File: config.mk
export PLATFORM = ihp-sg13g2
export DESIGN_NAME = cpu_run_ctrl
export DESIGN_NICKNAME = d
export VERILOG_FILES = /design/src/rtl/cpu_run_ctrl_pkg.sv /design/src/rtl/cpu_run_ctrl_pc_halt_det.sv /design/src/rtl/cpu_run_ctrl.sv
export SDC_FILE = /design/constraint.sdc
export NUM_CORES = 1
export LEC_CHECK = 0
export BUFFER_PORTS_ARGS = -buffer_cell sg13g2_buf_4
export CAP_MARGIN = 20
export CORE_MARGIN = 18
export CORE_UTILIZATION = 35
export DETAILED_ROUTE_END_ITERATION = 12
export MAX_ROUTING_LAYER = Metal4
export PLACE_DENSITY = 0.53
export SETUP_SLACK_MARGIN = 0.4
export SKIP_LAST_GASP = 1
export SLEW_MARGIN = 20
export SYNTH_ARGS = -nofsm -noshare
export SYNTH_HDL_FRONTEND = slang
export SYNTH_SLANG_ARGS = --single-unit
File: constraint.sdc
create_clock -name clk -period 1.53 [get_ports clk]
set_input_delay 0 -clock clk [delete_from_list [all_inputs] [get_ports clk]]
set_output_delay 0 -clock clk [all_outputs]
set_load 0.01 [all_outputs]
File: src/rtl/cpu_run_ctrl_pkg.sv
// Shared types for the run controller: FSM state encoding and a
// small saturating-increment helper used by the counters.
package cpu_run_ctrl_pkg;

    typedef enum logic [1:0] {
        S_IDLE = 2'd0,
        S_HOLD = 2'd1,
        S_RUN  = 2'd2,
        S_DONE = 2'd3
    } run_state_e;

    // Saturating +1 for a 32-bit value; callers narrow the result.
    function automatic logic [31:0] sat_inc32(input logic [31:0] val, input logic [31:0] max_val);
        return (val >= max_val) ? max_val : val + 32'd1;
    endfunction

endpackage

File: src/rtl/cpu_run_ctrl_pc_halt_det.sv
// Per-core halt detector: watches one PC, counts consecutive repeated
// samples and raises a sticky halted flag once the PC has been seen
// STALL_LIMIT times in a row. The very first enabled sample has no
// predecessor, so it can never count as a repeat.
module pc_halt_det #(
    parameter int PC_W        = 32,
    parameter int STALL_LIMIT = 4
) (
    input  logic            clk,
    input  logic            reset,        // async, active-low
    input  logic            clr_i,        // wipe history (start of a new run)
    input  logic            en_i,         // monitor this cycle
    input  logic [PC_W-1:0] pc_i,
    output logic            halted_o,     // registered sticky flag
    output logic            halted_nxt_o, // flag value after this edge
    output logic            set_o         // flag sets on this edge
);
    import cpu_run_ctrl_pkg::*;

    localparam int SW = $clog2(STALL_LIMIT);
    localparam logic [SW-1:0] STALL_MAX = SW'(STALL_LIMIT - 1);

    logic [PC_W-1:0] prev_pc_q, prev_pc_d;
    logic            valid_q, valid_d;
    logic [SW-1:0]   stall_q, stall_d;
    logic            halted_q, halted_d;
    logic            set_c;

    // Next-state: history update, saturating stall count, sticky flag.
    always_comb begin
        prev_pc_d = prev_pc_q;
        valid_d   = valid_q;
        stall_d   = stall_q;
        halted_d  = halted_q;
        set_c     = 1'b0;
        if (clr_i) begin
            prev_pc_d = '0;
            valid_d   = 1'b0;
            stall_d   = '0;
            halted_d  = 1'b0;
        end else if (en_i) begin
            valid_d   = 1'b1;
            prev_pc_d = pc_i;
            if (valid_q && (pc_i == prev_pc_q)) begin
                stall_d = SW'(sat_inc32(32'(stall_q), 32'(STALL_MAX)));
            end else begin
                stall_d = '0;
            end
            if ((stall_d == STALL_MAX) && !halted_q) begin
                halted_d = 1'b1;
                set_c    = 1'b1;
            end
        end
    end

    // State registers.
    always_ff @(posedge clk or negedge reset) begin
        if (!reset) begin
            prev_pc_q <= '0;
            valid_q   <= 1'b0;
            stall_q   <= '0;
            halted_q  <= 1'b0;
        end else begin
            prev_pc_q <= prev_pc_d;
            valid_q   <= valid_d;
            stall_q   <= stall_d;
            halted_q  <= halted_d;
        end
    end

    assign halted_o     = halted_q;
    assign halted_nxt_o = halted_d;
    assign set_o        = set_c;

endmodule

File: src/rtl/cpu_run_ctrl.sv
// Run controller for MIPS benches / bring-up: holds the cores in reset
// for RST_CYCLES after start, runs them, counts RUN cycles, detects per-core
// halt (PC self-loop) and stops on all-halted or timeout.
// Optional feature macro: CPU_RUN_CTRL_HALT_STAMP_EN adds halt_cycle, the
// cycle_cnt value captured when each core's halted flag set.
module cpu_run_ctrl
    import cpu_run_ctrl_pkg::*;
#(
    parameter int N_CORE      = 1,
    parameter int PC_W        = 32,
    parameter int CNT_W       = 32,
    parameter int RST_CYCLES  = 10,
    parameter int STALL_LIMIT = 4,
    parameter int TIMEOUT     = 100000
) (
    input  logic                     clk,
    input  logic                     reset,      // async, active-low
    input  logic                     start,
    input  logic [N_CORE*PC_W-1:0]   core_pc,
    output logic [N_CORE-1:0]        core_rst,
    output logic                     running,
    output logic                     done,
    output logic                     timed_out,
    output logic [N_CORE-1:0]        halted,
    output logic [CNT_W-1:0]         cycle_cnt
`ifdef CPU_RUN_CTRL_HALT_STAMP_EN
    ,
    output logic [N_CORE*CNT_W-1:0]  halt_cycle
`endif
);

    localparam int HW = (RST_CYCLES > 1) ? $clog2(RST_CYCLES) : 1;
    localparam logic [HW-1:0]    HOLD_LAST = HW'(RST_CYCLES - 1);
    localparam logic [CNT_W-1:0] TO_LAST   = CNT_W'(TIMEOUT - 1);
    localparam logic [CNT_W-1:0] CNT_MAX   = '1;

    run_state_e        state_q, state_d;
    logic [HW-1:0]     hold_q, hold_d;
    logic [CNT_W-1:0]  cycle_q, cycle_d;
    logic              timed_q, timed_d;
    logic [N_CORE-1:0] core_rst_q;
    logic              running_q, done_q;
    logic              enter_hold;
    logic              det_en;
    logic [N_CORE-1:0] det_halted, det_halted_nxt, det_set;
    logic              all_halt_nxt;

    assign det_en       = (state_q == S_RUN);
    assign all_halt_nxt = &det_halted_nxt;

    // One halt detector per monitored core.
    generate
        for (genvar gi = 0; gi < N_CORE; gi++) begin : g_det
            pc_halt_det #(
                .PC_W        (PC_W),
                .STALL_LIMIT (STALL_LIMIT)
            ) u_det (
                .clk          (clk),
                .reset        (reset),
                .clr_i        (enter_hold),
                .en_i         (det_en),
                .pc_i         (core_pc[gi*PC_W +: PC_W]),
                .halted_o     (det_halted[gi]),
                .halted_nxt_o (det_halted_nxt[gi]),
                .set_o        (det_set[gi])
            );
        end
    endgenerate

    // FSM next-state, hold counter, cycle counter and stop reason.
    always_comb begin
        state_d    = state_q;
        hold_d     = hold_q;
        cycle_d    = cycle_q;
        timed_d    = timed_q;
        enter_hold = 1'b0;
        case (state_q)
            S_IDLE, S_DONE: begin
                if (start) begin
                    state_d    = S_HOLD;
                    hold_d     = '0;
                    cycle_d    = '0;
                    timed_d    = 1'b0;
                    enter_hold = 1'b1;
                end
            end
            S_HOLD: begin
                if (hold_q == HOLD_LAST) begin
                    state_d = S_RUN;
                    hold_d  = '0;
                end else begin
                    hold_d = hold_q + HW'(1);
                end
            end
            S_RUN: begin
                // A halt completing this cycle outranks a simultaneous timeout.
                if (all_halt_nxt) begin
                    state_d = S_DONE;
                    timed_d = 1'b0;
                end else if (cycle_q == TO_LAST) begin
                    state_d = S_DONE;
                    timed_d = 1'b1;
                end else if (cycle_q != CNT_MAX) begin
                    cycle_d = cycle_q + CNT_W'(1);
                end
            end
            default: state_d = S_IDLE;
        endcase
    end

    // State and registered outputs; outputs derive from the next state so
    // they change on the same edge as the state itself.
    always_ff @(posedge clk or negedge reset) begin
        if (!reset) begin
            state_q    <= S_IDLE;
            hold_q     <= '0;
            cycle_q    <= '0;
            timed_q    <= 1'b0;
            core_rst_q <= '1;
            running_q  <= 1'b0;
            done_q     <= 1'b0;
        end else begin
            state_q    <= state_d;
            hold_q     <= hold_d;
            cycle_q    <= cycle_d;
            timed_q    <= timed_d;
            core_rst_q <= {N_CORE{state_d != S_RUN}};
            running_q  <= (state_d == S_RUN);
            done_q     <= (state_d == S_DONE);
        end
    end

    assign core_rst  = core_rst_q;
    assign running   = running_q;
    assign done      = done_q;
    assign timed_out = timed_q;
    assign halted    = det_halted;
    assign cycle_cnt = cycle_q;

`ifdef CPU_RUN_CTRL_HALT_STAMP_EN
    logic [N_CORE*CNT_W-1:0] stamp_q;

    generate
        for (genvar gi = 0; gi < N_CORE; gi++) begin : g_stamp
            // Capture the cycle count once, on the edge the core's flag sets.
            always_ff @(posedge clk or negedge reset) begin
                if (!reset) begin
                    stamp_q[gi*CNT_W +: CNT_W] <= '0;
                end else if (enter_hold) begin
                    stamp_q[gi*CNT_W +: CNT_W] <= '0;
                end else if (det_set[gi]) begin
                    stamp_q[gi*CNT_W +: CNT_W] <= cycle_q;
                end
            end
        end
    endgenerate

    assign halt_cycle = stamp_q;
`else
    // Without stamping the set pulses have no consumer.
    logic unused_set;
    assign unused_set = ^det_set;
`endif

endmodule

[Yosys cells after proc, flatten, opt, wreduce, memory -nomap -nowiden]
Index checks and enable logic that the tools add are counted.
Operators by class
  add/sub/neg operators: 3
  multipliers: 0
  divide/modulo/power cells: 0
  $lt $le $gt $ge: 1
  equal/unequal tests: 16
  shift operators: 0
  multiplexer cells: 32
  bitwise operators: 0
  reductions and logical operators: 11
Operator list (count)
  two-way mux 32 bit: 6
  one-hot mux 32 bit (2 select lines): 1
  adder 32 x 1 -> 32 bit, second input constant: 1
  equality test 32 x 17 -> 1 bit, second input constant: 1
  equality test 32 bit: 1
  inequality test 32 bit, second input constant: 1
  two-way mux 2 bit: 10
  equality test 2 bit, second input constant: 5
  two-way mux 1 bit: 10
  two-way mux 4 bit: 2
  inequality test 2 bit, second input constant: 4
  one-hot mux 4 bit (2 select lines): 1
  one-hot mux 2 bit (3 select lines): 1
  nonzero test 2 bit: 3
  AND reduction 5 bit: 1
  adder 4 x 1 -> 4 bit, second input constant: 1
  equality test 4 bit, second input constant: 1
  inequality test 3 x 1 -> 1 bit, second input constant: 1
  AND reduction 3 bit: 1
  adder 2 x 1 -> 2 bit, second input constant: 1
  equality test 2 x 1 -> 1 bit, second input constant: 1
  >= comparator 2 bit, second input constant: 1
  logical AND 1 bit: 2
  zero test 2 bit: 1
  5 further kinds: 5
Storage, ports and cells
  register bits after elaboration: 78
  bits in latches: 0
  bits in writable memories: 0
  bits in read-only memories: 0
  input port bits: 35
  logic and storage cells: 74
  memories kept: 0

[Logic depth before layout (Yosys ltp)]
Gate-level depths: netlist (run 1).
  depth after elaboration: 13
  gate-level depth with buffers: 10
  gate-level depth less buffers: 7

[By module]
A second synthesis (run 1) with hierarchy kept.
Second synthesis, totals
  cells, all modules: 511
  area, all modules: 8072.1 µm²
By module, submodules not included
  cpu_run_ctrl: times used 1, cells each 309, area each 4637.4 µm²
  pc_halt_det: times used 1, cells each 202, area each 3434.7 µm²

[Least setup slack after synthesis (run 1)]
No wires, ideal clock.
  path type: reg-to-reg
  from: reg cycle_q[1], in the netlist cycle_cnt[1]
  to: reg cycle_q[31], in the netlist cycle_cnt[31]
  arrival: 1.491 ns
  data required time: 1.400 ns
  path slack: -0.091 ns
  cell stages (with the launch flop): 11
  period minus slack after synthesis: 1.621 ns
  cells stage by stage: dfrbpq_1 -> nand4_1 -> buf_2 -> or4_1 -> buf_4 -> nor4_2 -> nand4_1 -> buf_4 -> nor4_2 -> mux2_1 -> o21ai_1
On the way
  cells in the longest elaborated chain, start to end: 5
RTL lines
  from (decl): RTL line cpu_run_ctrl.sv:39  | logic [CNT_W-1:0] cycle_q, cycle_d;
  from (signal assigned): RTL line cpu_run_ctrl.sv:125  | cycle_q <= cycle_d;
  adder 32 x 1 -> 32 bit: RTL line cpu_run_ctrl.sv:104  | cycle_d = cycle_q + CNT_W'(1);
  two-way mux 32 bit: RTL line cpu_run_ctrl.sv:103  | end else if (cycle_q != CNT_MAX) begin
  two-way mux 32 bit: RTL line cpu_run_ctrl.sv:100  | end else if (cycle_q == TO_LAST) begin
  two-way mux 32 bit: RTL line cpu_run_ctrl.sv:97  | if (all_halt_nxt) begin
  one-hot mux 32 bit (2 select lines): RTL line cpu_run_ctrl.sv:77  | case (state_q)
Parallel ways exist; a longest one is shown, timed or not. The select of a mux whose other input is x is not followed.
A chain may end at the register's enable or synchronous reset.

[Final worst setup path (run 1)]
  from: reg g_det[0].u_det.prev_pc_q[6]
  to: reg cycle_q[1], in the netlist cycle_cnt[1]
On the way
  cells in the longest elaborated chain, start to end: 12
RTL lines
  from (decl): RTL line cpu_run_ctrl_pc_halt_det.sv:23  | logic [PC_W-1:0] prev_pc_q, prev_pc_d;
  from (signal assigned): RTL line cpu_run_ctrl_pc_halt_det.sv:64  | prev_pc_q <= prev_pc_d;
  equality test 32 bit: RTL line cpu_run_ctrl_pc_halt_det.sv:44  | if (valid_q && (pc_i == prev_pc_q)) begin
  logical AND 1 bit: RTL line cpu_run_ctrl_pc_halt_det.sv:44
  two-way mux 2 bit: RTL line cpu_run_ctrl_pc_halt_det.sv:44
  two-way mux 2 bit: RTL line cpu_run_ctrl_pc_halt_det.sv:41  | end else if (en_i) begin
  two-way mux 2 bit: RTL line cpu_run_ctrl_pc_halt_det.sv:36  | if (clr_i) begin
  equality test 2 bit: RTL line cpu_run_ctrl_pc_halt_det.sv:49  | if ((stall_d == STALL_MAX) && !halted_q) begin
  logical AND 1 bit: RTL line cpu_run_ctrl_pc_halt_det.sv:49
  two-way mux 1 bit: RTL line cpu_run_ctrl_pc_halt_det.sv:49
  two-way mux 1 bit: RTL line cpu_run_ctrl_pc_halt_det.sv:41
  two-way mux 1 bit: RTL line cpu_run_ctrl_pc_halt_det.sv:36
  inequality test 2 bit (no line)
  AND reduction 5 bit (no line)
Every way passes these cells. The select of a mux whose other input is x is not followed.

==> metrics, run 1 <==
Core Box Area 21000 sq um; number of CTS-inserted buffers 17; CP arrival 1.67 ns; syn nets 514; Fmax achieved 673 MHz; Hold Startpoint core_pc[28]; Row Count 38; post-synth top area cell dfrbpq_1; status finished with violations; Ports 72; Post-Layout Cell Count 697; Total Wirelength 17900 um; Nets 719; Tapcells 0; Distinct cells, synth 27; fin crit period 1.49 ns; R2R cell count 10; violated checks max-fanout violations; cell count after synthesis 479; critical path launch point type register; Setup WS pre-CTS -0.0717 ns; worst min path class input pin to register; CTS max path bufs 2; per-cell routed wire length 25.7 um; vias per cell 5.96; vias in the first global route 4303; later-pin clock latency in the skew report 0.30 ns; commonest non-fill, non-tap cell in the layout buf_1; Layout area overhead 45.4%; Avg Cell Area, Syn 15.8 sq um; Fillers 1195; CP max FO 8; reg-to-reg endpoint cycle_cnt[1]; ANT nets after route 0; Period Utilization, post-route 0.971; first-pass GRT wire length 28200 um; utilization after layout 0.522; worst hold endpoint g_det[0].u_det.stall_q[1]; setup TNS 0 ns; DRC violations left 0; H-tree lvl count 4; post-DP HPWL 13300 um; flops & latches, synth 78; CTS Root Cell buf_8; top cells by area, synth dfrbpq_1, a22oi_1, inv_1, a21oi_1, nand4_1; Max Cap Viol 0; antenna cells 0; starting density of the core 0.359; width of the die 183 um; register area 3840 sq um; initial antenna violation count 0; Setup crit start g_det[0].u_det.prev_pc_q[6]; sequential share of the synthesized area 0.506; via count 4154; FF-to-FF Start g_det[0].u_det.prev_pc_q[6]; critical path capture point type register; post-synth top area share 0.506; max-fanout violation count 1; DR iter-0 viols 218; Power Dens Cells 723 nW/um^2; CTS tree built; Post-Syn Area 7550 sq um; largest net degree at the start of global routing 17; final setup vio count 0; Static Leak 713 nW; worst hold stages 8; Max Slew Vio Count 0; Port Buffers 71; hold_ws 0.188 ns; clock sink total 78; gpl congestion 0.615; most frequent cells in the layout buf_1, buf_4, dfrbpq_1; final hold violations 0; Slew @ Worst Pin 0.364 ns; clk slew on worst S/H paths 0.03 ns; dpl cells 613; critical path required time 1.71 ns; Slew headroom 0.855; First-pass DRT Iterations 4; final setup margin 0.0445 ns; flop-to-flop setup slack 0.04 ns; synthesis warning total 1; top_reg_cell synth dfrbpq_1; peak supply drop 10.3 mV; unrepaired setup endpoints after global routing true; Crit Path Class register to register; area occupied by multi-input gates 3340 sq um; gr ovfl total 0; GR Util All Layers 0.102; share of cells above drive strength 1 0.228; Worst Skew 0.00564 ns; die extent in y 183 um; Die Footprint 33400 sq um
cells in the mapped netlist (all sizes together), types with 18 or more instances:
| library cell | instances |
|---|---|
| dfrbpq | 78 |
| a21oi | 33 |
| inv | 63 |
| nand3 | 18 |
| buf | 26 |
| o21ai | 22 |
| nand4 | 23 |
| nand2 | 32 |
| nor2 | 21 |
| nand2b | 24 |
| a22oi | 43 |
| nor3 | 18 |
sequential cells by signal (all words and copies together) (netlist names):
register / flops
core_rst: 1
cycle_cnt: 32
done: 1
g_det.u_det.halted_o: 1
g_det.u_det.prev_pc_q: 32
g_det.u_det.stall_q: 2
g_det.u_det.valid_q: 1
hold_q: 4
running: 1
state_q: 2
timed_out: 1
through the flow:
stage	cell area, sq um	power [mW]
final	11000	7.93
after global routing	11000	8.30
after CTS	10800	7.93
after detailed placement	9140	5.43
after global placement	9140	5.39
after floorplan	7700	4.61
cells by family (layout without fill, tap and decap cells):
logic type	after synthesis	after routing	share of synthesized area
simple gates	176	176	0.220
compound gates	109	109	0.146
buf+inv	89	307	0.0748
flops	78	78	0.506
xor+xnor	25	25	0.0481
mux	2	2	0.00481
worst max-delay path, cell delays in order (launching register included):
cell and delay (ns):
dfrbpq_1 0.20, nand2b_1 0.10, and4_1 0.17, nand4_1 0.17, nor4_2 0.14, buf_2 0.13, o21ai_1 0.10, buf_8 0.11
buf_8 0.08, o21ai_1 0.04, a21o_1 0.12
worst max-delay path by stage:
stage / endpoint / slack, ns
6_report: cycle_cnt[1] / 0.04
5_1_grt: cycle_cnt[1] / -0.07
4_1_cts: cycle_cnt[1] / 0.006
3_5_place_dp: cycle_cnt[16] / -0.07
3_3_place_gp: cycle_cnt[16] / -0.04
2_1_floorplan: cycle_cnt[31] / 0.02
final cells by class:
class / count / share of cell area
Timing Repair Buffer: 212 / 0.237
Clock inverter: 2 / 0.000992
Inverter: 63 / 0.0312
Clock buffer: 30 / 0.0769
Sequential cell: 78 / 0.349
Multi-Input combinational cell: 312 / 0.305
metal layers:
metal / share of wire / GRT usage / wire [um] / vias up
Metal1: - / - / - / 2156
Metal3: 0.44 / 0.114 / 7810 / 63
Metal5: 0 / - / 0 / -
Metal2: 0.55 / 0.190 / 9850 / 1935
Metal4: 0.014 / 0.000135 / 257 / 0
repair_timing:
| action | CTS | global route |
|---|---|---|
| setup endpoints to repair | 51 | 73 |
| hold buffers | 34 | 0 |
| resized for setup | 30 | 18 |
| pin swaps | 16 | 22 |
| cloned | 0 | 0 |
| setup buffers | 7 | 11 |
| endpoints found under the hold margin | 38 | 0 |
power by group:
group	total (mW)	switching, mW	internal, mW
combinational	1.79	0.872	0.917
sequential	3.77	0.277	3.50
clock	2.37	0.706	1.66
total	7.93	1.85	6.08
No activity file was read; power rests on OpenSTA's default activity.
==> inputs of run 2 (changes only) <==
--- a/config.mk
+++ b/config.mk
@@ -7,7 +7,6 @@
 export LEC_CHECK = 0
 export BUFFER_PORTS_ARGS = -buffer_cell sg13g2_buf_4
 export CAP_MARGIN = 20
-export CORE_MARGIN = 18
 export CORE_UTILIZATION = 35
 export DETAILED_ROUTE_END_ITERATION = 12
 export MAX_ROUTING_LAYER = Metal4
==> run 2 against run 1 <==
Net effect:
- the run ends with max-fanout violations, negative setup slack unresolved
- sequential share of layout area grew 0.35 points
- worst hold slack got worse by 0.016 ns
- combinational power about the same
- non-clock buffer count is 5 lower
==> metrics, run 2 (same netlist as run 1, synthesis figures left out) <==
Layout area overhead 44.1% (was 45.4%); width of the die 182 um (was 183 um); per-cell routed wire length 25.1 um (was 25.7 um); Static Leak 709 nW (was 713 nW); Core Box Area 21000 sq um (unchanged); via count 4105 (was 4154); CP max FO 4 (was 8); final setup margin -0.0495 ns (was 0.0445 ns); gr ovfl total 0 (unchanged); ANT nets after route 0 (unchanged); CTS max path bufs 2 (unchanged); antenna cells 0 (unchanged); status finished with violations (unchanged); DRC violations left 0 (unchanged); Crit Path Class register to register (unchanged); critical path launch point type register (unchanged); peak supply drop 20.3 mV (was 10.3 mV); most frequent cells in the layout buf_1, buf_4, dfrbpq_1 (unchanged); gpl congestion 0.597 (was 0.615); Hold Startpoint core_pc[21] (was core_pc[28]); DR WL Metal3 7680 um (was 7810 um); post-DP HPWL 13000 um (was 13300 um); later-pin clock latency in the skew report 0.30 ns (about the same); Die Footprint 33100 sq um (was 33400 sq um); unrepaired setup endpoints after global routing true (unchanged); Setup WS pre-CTS -0.0353 ns (was -0.0717 ns); Period Utilization, post-route 1.03 (was 0.971); initial antenna violation count 0 (unchanged); final setup vio count 4 (was 0); CP arrival 1.76 ns (was 1.67 ns); H-tree lvl count 4 (unchanged); critical path required time 1.71 ns (about the same); vias per cell 5.93 (was 5.96); DR iter-0 viols 183 (was 218); GR Util All Layers 0.0991 (was 0.102); critical path capture point type register (unchanged); final hold violations 0 (unchanged); Nets 714 (was 719); worst min path class input pin to register (unchanged); dpl cells 605 (was 613); FF-to-FF Start cycle_cnt[0] (was g_det[0].u_det.prev_pc_q[6]); clock sink total 78 (unchanged); die extent in y 182 um (was 183 um); Power Dens Cells 726 nW/um^2 (was 723 nW/um^2); CTS Root Cell buf_8 (unchanged); setup TNS -0.0781 ns (was 0 ns); Row Count 38 (unchanged); Metal4 wire length 299 um (was 257 um); Max Cap Viol 0 (unchanged); starting density of the core 0.359 (unchanged); Port Buffers 71 (unchanged); Slew headroom 0.871 (was 0.855); number of CTS-inserted buffers 17 (unchanged); largest net degree at the start of global routing 17 (unchanged); Tapcells 0 (unchanged); Worst Skew 0.00761 ns (was 0.00564 ns); max-fanout violation count 1 (unchanged); Placed Area 9080 sq um (was 9140 sq um); Metal2 Routed Length 9370 um (was 9850 um); violated checks max-fanout violations, negative setup slack (was max-fanout violations); fin crit period 1.58 ns (was 1.49 ns); Post-Layout Cell Count 692 (was 697); Max Slew Vio Count 0 (unchanged); clk slew on worst S/H paths 0.03 ns (about the same); share of cells above drive strength 1 0.238 (was 0.228); Total Wirelength 17400 um (was 17900 um); Slew @ Worst Pin 0.323 ns (was 0.364 ns); Power Total 7.90 mW (was 7.93 mW); first-pass GRT wire length 27300 um (was 28200 um); Ports 72 (unchanged); First-pass DRT Iterations 4 (unchanged); vias in the first global route 4186 (was 4303); Fmax achieved 633 MHz (was 673 MHz); Setup crit start cycle_cnt[0] (was g_det[0].u_det.prev_pc_q[6]); commonest non-fill, non-tap cell in the layout buf_1 (unchanged); final design area excluding fillers 10900 sq um (was 11000 sq um); CTS tree built (unchanged)
-- run 2: cell types whose count changed in the layout (fill, tap and decap cells not counted), moves of 2 or more --
| cell | change |
|---|---|
| buf_1 | -7 |
| buf_8 | -6 |
| nand2_2 | +2 |
| nand2_1 | -2 |
| buf_2 | +8 |
| a21oi_2 | -5 |
| nor4_2 | +3 |
| dfrbpq_1 | -2 |
| dfrbpq_2 | +2 |
| a21oi_1 | +5 |
| nor4_1 | -3 |
| nor2_2 | +2 |
| nor2_1 | -2 |
-- run 2: routing by layer --
| metal | vias to the layer above | track usage | part of all wire |
|---|---|---|---|
| Metal1 | 2136 | - | - |
| Metal2 | 1890 | 0.181 | 0.54 |
| Metal3 | 79 | 0.112 | 0.44 |
| Metal4 | 0 | 0.000272 | 0.017 |
| Metal5 | - | - | 0 |
-- run 2: through the flow --
| step | utilization | hold WS (ns) |
|---|---|---|
| CTS | 0.506 | 0.159 |
| global placement | 0.432 | 0.197 |
| finish | 0.517 | 0.173 |
| floorplan | - | 0.0970 |
| detailed placement | 0.432 | 0.198 |
| global route | 0.517 | 0.177 |
-- run 2: area by class of cell --
class / instances / area, sq um
Fill cell: 1215 / 10200
Sequential cell: 78 / 3840
Multi-Input combinational cell: 312 / 3360
Timing Repair Buffer: 207 / 2480
Clock buffer: 30 / 844
Inverter: 63 / 345
Clock inverter: 2 / 10.9
-- run 2: power by group --
| group | total (mW) | internal (mW) | switching (mW) |
|---|---|---|---|
| combinational | 1.76 | 0.894 | 0.870 |
| clock | 2.36 | 1.66 | 0.698 |
| sequential | 3.77 | 3.50 | 0.273 |
| total | 7.90 | 6.06 | 1.84 |
-- run 2: timing repair --
action / in CTS / in global routing
pin swaps: 18 / 26
resized for setup: 17 / 37
hold buffers: 34 / 0
cloned: 0 / 0
setup buffers: 10 / 11
setup endpoints to repair: 55 / 74
hold endpoints to repair: 35 / 0
-- run 2: worst paths after layout --
check / end / slack (ns) / cells past startpoint
worst max-delay path: cycle_cnt[27] / -0.05 / 10
worst min-delay path: g_det[0].u_det.stall_q[1] / 0.17 / 8
worst max register to register: cycle_cnt[27] / -0.05 / 10
worst min register to register: g_det[0].u_det.stall_q[1] / 0.31 / 2
max in group asynchronous: cycle_cnt[24] / 0.68 / 4
min in group asynchronous: g_det[0].u_det.prev_pc_q[15] / 0.28 / 2
-- run 2: critical path, cell delays in order, from the launching register on --
cell and delay, ns:
dfrbpq_2 0.19, nand4_1 0.20, or4_1 0.30, nor4_2 0.16, buf_1 0.11, buf_1 0.07
buf_2 0.10, nand3_1 0.11, nand2_1 0.06, a21oi_1 0.06, or2_1 0.10
==> inputs of run 3 (changes only) <==
==> constraint.sdc (replaced) <==
create_clock -name clk -period 1.4 [get_ports clk]
set_input_delay 0 -clock clk [delete_from_list [all_inputs] [get_ports clk]]
set_output_delay 0 -clock clk [all_outputs]
set_load 0.01 [all_outputs]
==> run 3 against run 2 <==
Net effect:
- the flow still finishes with violations (max-fanout violations, negative setup slack)
- worst hold slack better by 0.045 ns
- combinational power is 30% higher
- die area stayed put
- clock-buffer cell count stayed put
- clock power is 11% higher
- design area is 7.5% higher
- sequential share of layout area is 2.4 points lower
- via count is 5.3% higher
- global-route usage is 0.48 points higher
- highest routed layer unchanged
- sequential power is 9.0% higher
- critical path type unchanged
==> metrics, run 3 (same netlist as run 1, synthesis figures left out) <==
First-pass DRT Iterations 4 (unchanged); max-fanout violation count 1 (unchanged); Power Dens Cells 771 nW/um^2 (was 726 nW/um^2); Fmax achieved 672 MHz (was 633 MHz); clock sink total 78 (unchanged); violated checks max-fanout violations, negative setup slack (unchanged); H-tree lvl count 4 (unchanged); commonest non-fill, non-tap cell in the layout buf_1 (unchanged); Max Slew Vio Count 0 (unchanged); worst min path class input pin to register (unchanged); combinational share of power 0.254 (was 0.223); Core Box Area 21000 sq um (unchanged); Hold Startpoint core_pc[8] (was core_pc[21]); status finished with violations (unchanged); sw power 2.13 mW (was 1.84 mW); Placed Area 9760 sq um (was 9080 sq um); post-DP HPWL 13600 um (was 13000 um); clock share of power 0.290 (was 0.299); FF-to-FF Start g_det[0].u_det.prev_pc_q[22] (was cycle_cnt[0]); Metal2 Routed Length 9950 um (was 9370 um); Setup WS pre-CTS -0.125 ns (was -0.0353 ns); final design area excluding fillers 11700 sq um (was 10900 sq um); Metal4 wire length 324 um (was 299 um); first-pass GRT wire length 28800 um (was 27300 um); CP arrival 1.67 ns (was 1.76 ns); gpl congestion 0.633 (was 0.597); Sw Ratio 0.236 (was 0.233); Slew @ Worst Pin 0.304 ns (was 0.323 ns); per-cell routed wire length 23.7 um (was 25.1 um); CTS max path bufs 2 (unchanged); Ports 72 (unchanged); most frequent cells in the layout buf_1, buf_4, inv_1, dfrbpq_1, a22oi_1 (was buf_1, buf_4, dfrbpq_1); Nets 795 (was 714); Slew headroom 0.879 (was 0.871); DR iter-0 viols 266 (was 183); Crit Path Class register to register (unchanged); sequential power share 0.456 (was 0.478); Port Buffers 71 (unchanged); share of cells above drive strength 1 0.254 (was 0.238); vias per cell 5.59 (was 5.93); largest net degree at the start of global routing 17 (unchanged); antenna cells 0 (unchanged); unrepaired setup endpoints after global routing true (unchanged); clk slew on worst S/H paths 0.03 ns (about the same); fin crit period 1.49 ns (was 1.58 ns); reg-to-reg endpoint cycle_cnt[19] (was cycle_cnt[27]); utilization after layout 0.556 (was 0.517); critical path launch point type register (unchanged); CTS Root Cell buf_8 (unchanged); Pint 6.89 mW (was 6.06 mW); worst hold stages 8 (unchanged); flop-to-flop setup slack -0.09 ns (was -0.05 ns); final setup margin -0.0890 ns (was -0.0495 ns); ANT nets after route 0 (unchanged); Layout area overhead 54.9% (was 44.1%); final hold violations 0 (unchanged); Period Utilization, post-route 1.06 (was 1.03); R2R cell count 10 (unchanged); gr ovfl total 0 (unchanged); Worst Skew 0.00877 ns (was 0.00761 ns); Power Total 9.02 mW (was 7.90 mW); Row Count 38 (unchanged); peak supply drop 9.55 mV (was 20.3 mV); starting density of the core 0.359 (unchanged); DRC violations left 0 (unchanged); initial antenna violation count 0 (unchanged); Max Cap Viol 0 (unchanged); DR WL Metal3 8070 um (was 7680 um); CTS tree built (unchanged); final setup vio count 34 (was 4); worst hold endpoint g_det[0].u_det.stall_q[0] (was g_det[0].u_det.stall_q[1]); CP max FO 7 (was 4); via count 4323 (was 4105); highest routed metal layer Metal4 (unchanged); width of the die 182 um (unchanged); critical path required time 1.58 ns (was 1.71 ns); GR Util All Layers 0.104 (was 0.0991); Static Leak 667 nW (was 709 nW); setup TNS -1.74 ns (was -0.0781 ns); Total Wirelength 18300 um (was 17400 um); Tapcells 0 (unchanged); Die Footprint 33100 sq um (unchanged); vias in the first global route 4599 (was 4186); critical path capture point type register (unchanged); die extent in y 182 um (unchanged); later-pin clock latency in the skew report 0.30 ns (about the same); number of CTS-inserted buffers 17 (unchanged)
==> run 3: how the worst max path moves through the flow <==
| stage | from | end | slack (ns) | cells past startpoint |
|---|---|---|---|---|
| finish | g_det[0].u_det.prev_pc_q[22] | cycle_cnt[19] | -0.09 | 10 |
| floorplan | cycle_cnt[2] | cycle_cnt[31] | -0.11 | 10 |
| global placement | g_det[0].u_det.prev_pc_q[29] | cycle_cnt[31] | -0.12 | 9 |
| detailed placement | g_det[0].u_det.prev_pc_q[11] | cycle_cnt[29] | -0.12 | 8 |
| global route | g_det[0].u_det.prev_pc_q[22] | cycle_cnt[29] | -0.21 | 10 |
| CTS | g_det[0].u_det.prev_pc_q[21] | cycle_cnt[19] | -0.07 | 10 |
==> run 3: power by group through the flow <==
stage               Clock [mW]  Sequential (mW)  Combinational [mW]
floorplan                    0             4.14               0.904
global placement             0             4.11                1.97
detailed placement           0             4.13                1.99
CTS                       2.64             4.10                2.13
global route              2.73             4.16                2.53
finish                    2.61             4.11                2.29
==> run 3: layer usage <==
| layer | track usage | vias to the layer above |
|---|---|---|
| Metal2 | 0.187 | 1930 |
| Metal5 | - | - |
| Metal4 | 0 | 0 |
| Metal3 | 0.120 | 88 |
| Metal1 | - | 2305 |
==> run 3: stage by stage <==
step	hold WS, ns	std cells
floorplan	0.0970	479
CTS	0.208	765
detailed placement	0.200	692
global route	0.241	773
finish	0.218	773
global placement	0.196	692
==> run 3: area by class of cell <==
type	count	area (sq um)
clock buffer	30	844
clock inverter	2	10.9
multi-input combinational	312	3390
timing repair buffer	288	3260
inverter	63	347
sequential	78	3850
fill	1185	9340
==> run 3: worst max-delay path, stage by stage (launching register included) <==
cell      delay (ns)
dfrbpq_2        0.18
xor2_1          0.11
nor4_2          0.20
nand4_1         0.19
nor4_2          0.11
buf_2           0.14
o21ai_1         0.09
buf_4           0.12
buf_2           0.08
o21ai_1         0.04
a21o_1          0.11
==> run 3: timing repair <==
item,4_1_cts,5_1_grt
pin swaps,22,30
gates resized for setup,37,44
hold buffers,34,0
setup endpoints to repair,69,75
hold endpoints to repair,36,0
setup buffers,7,8
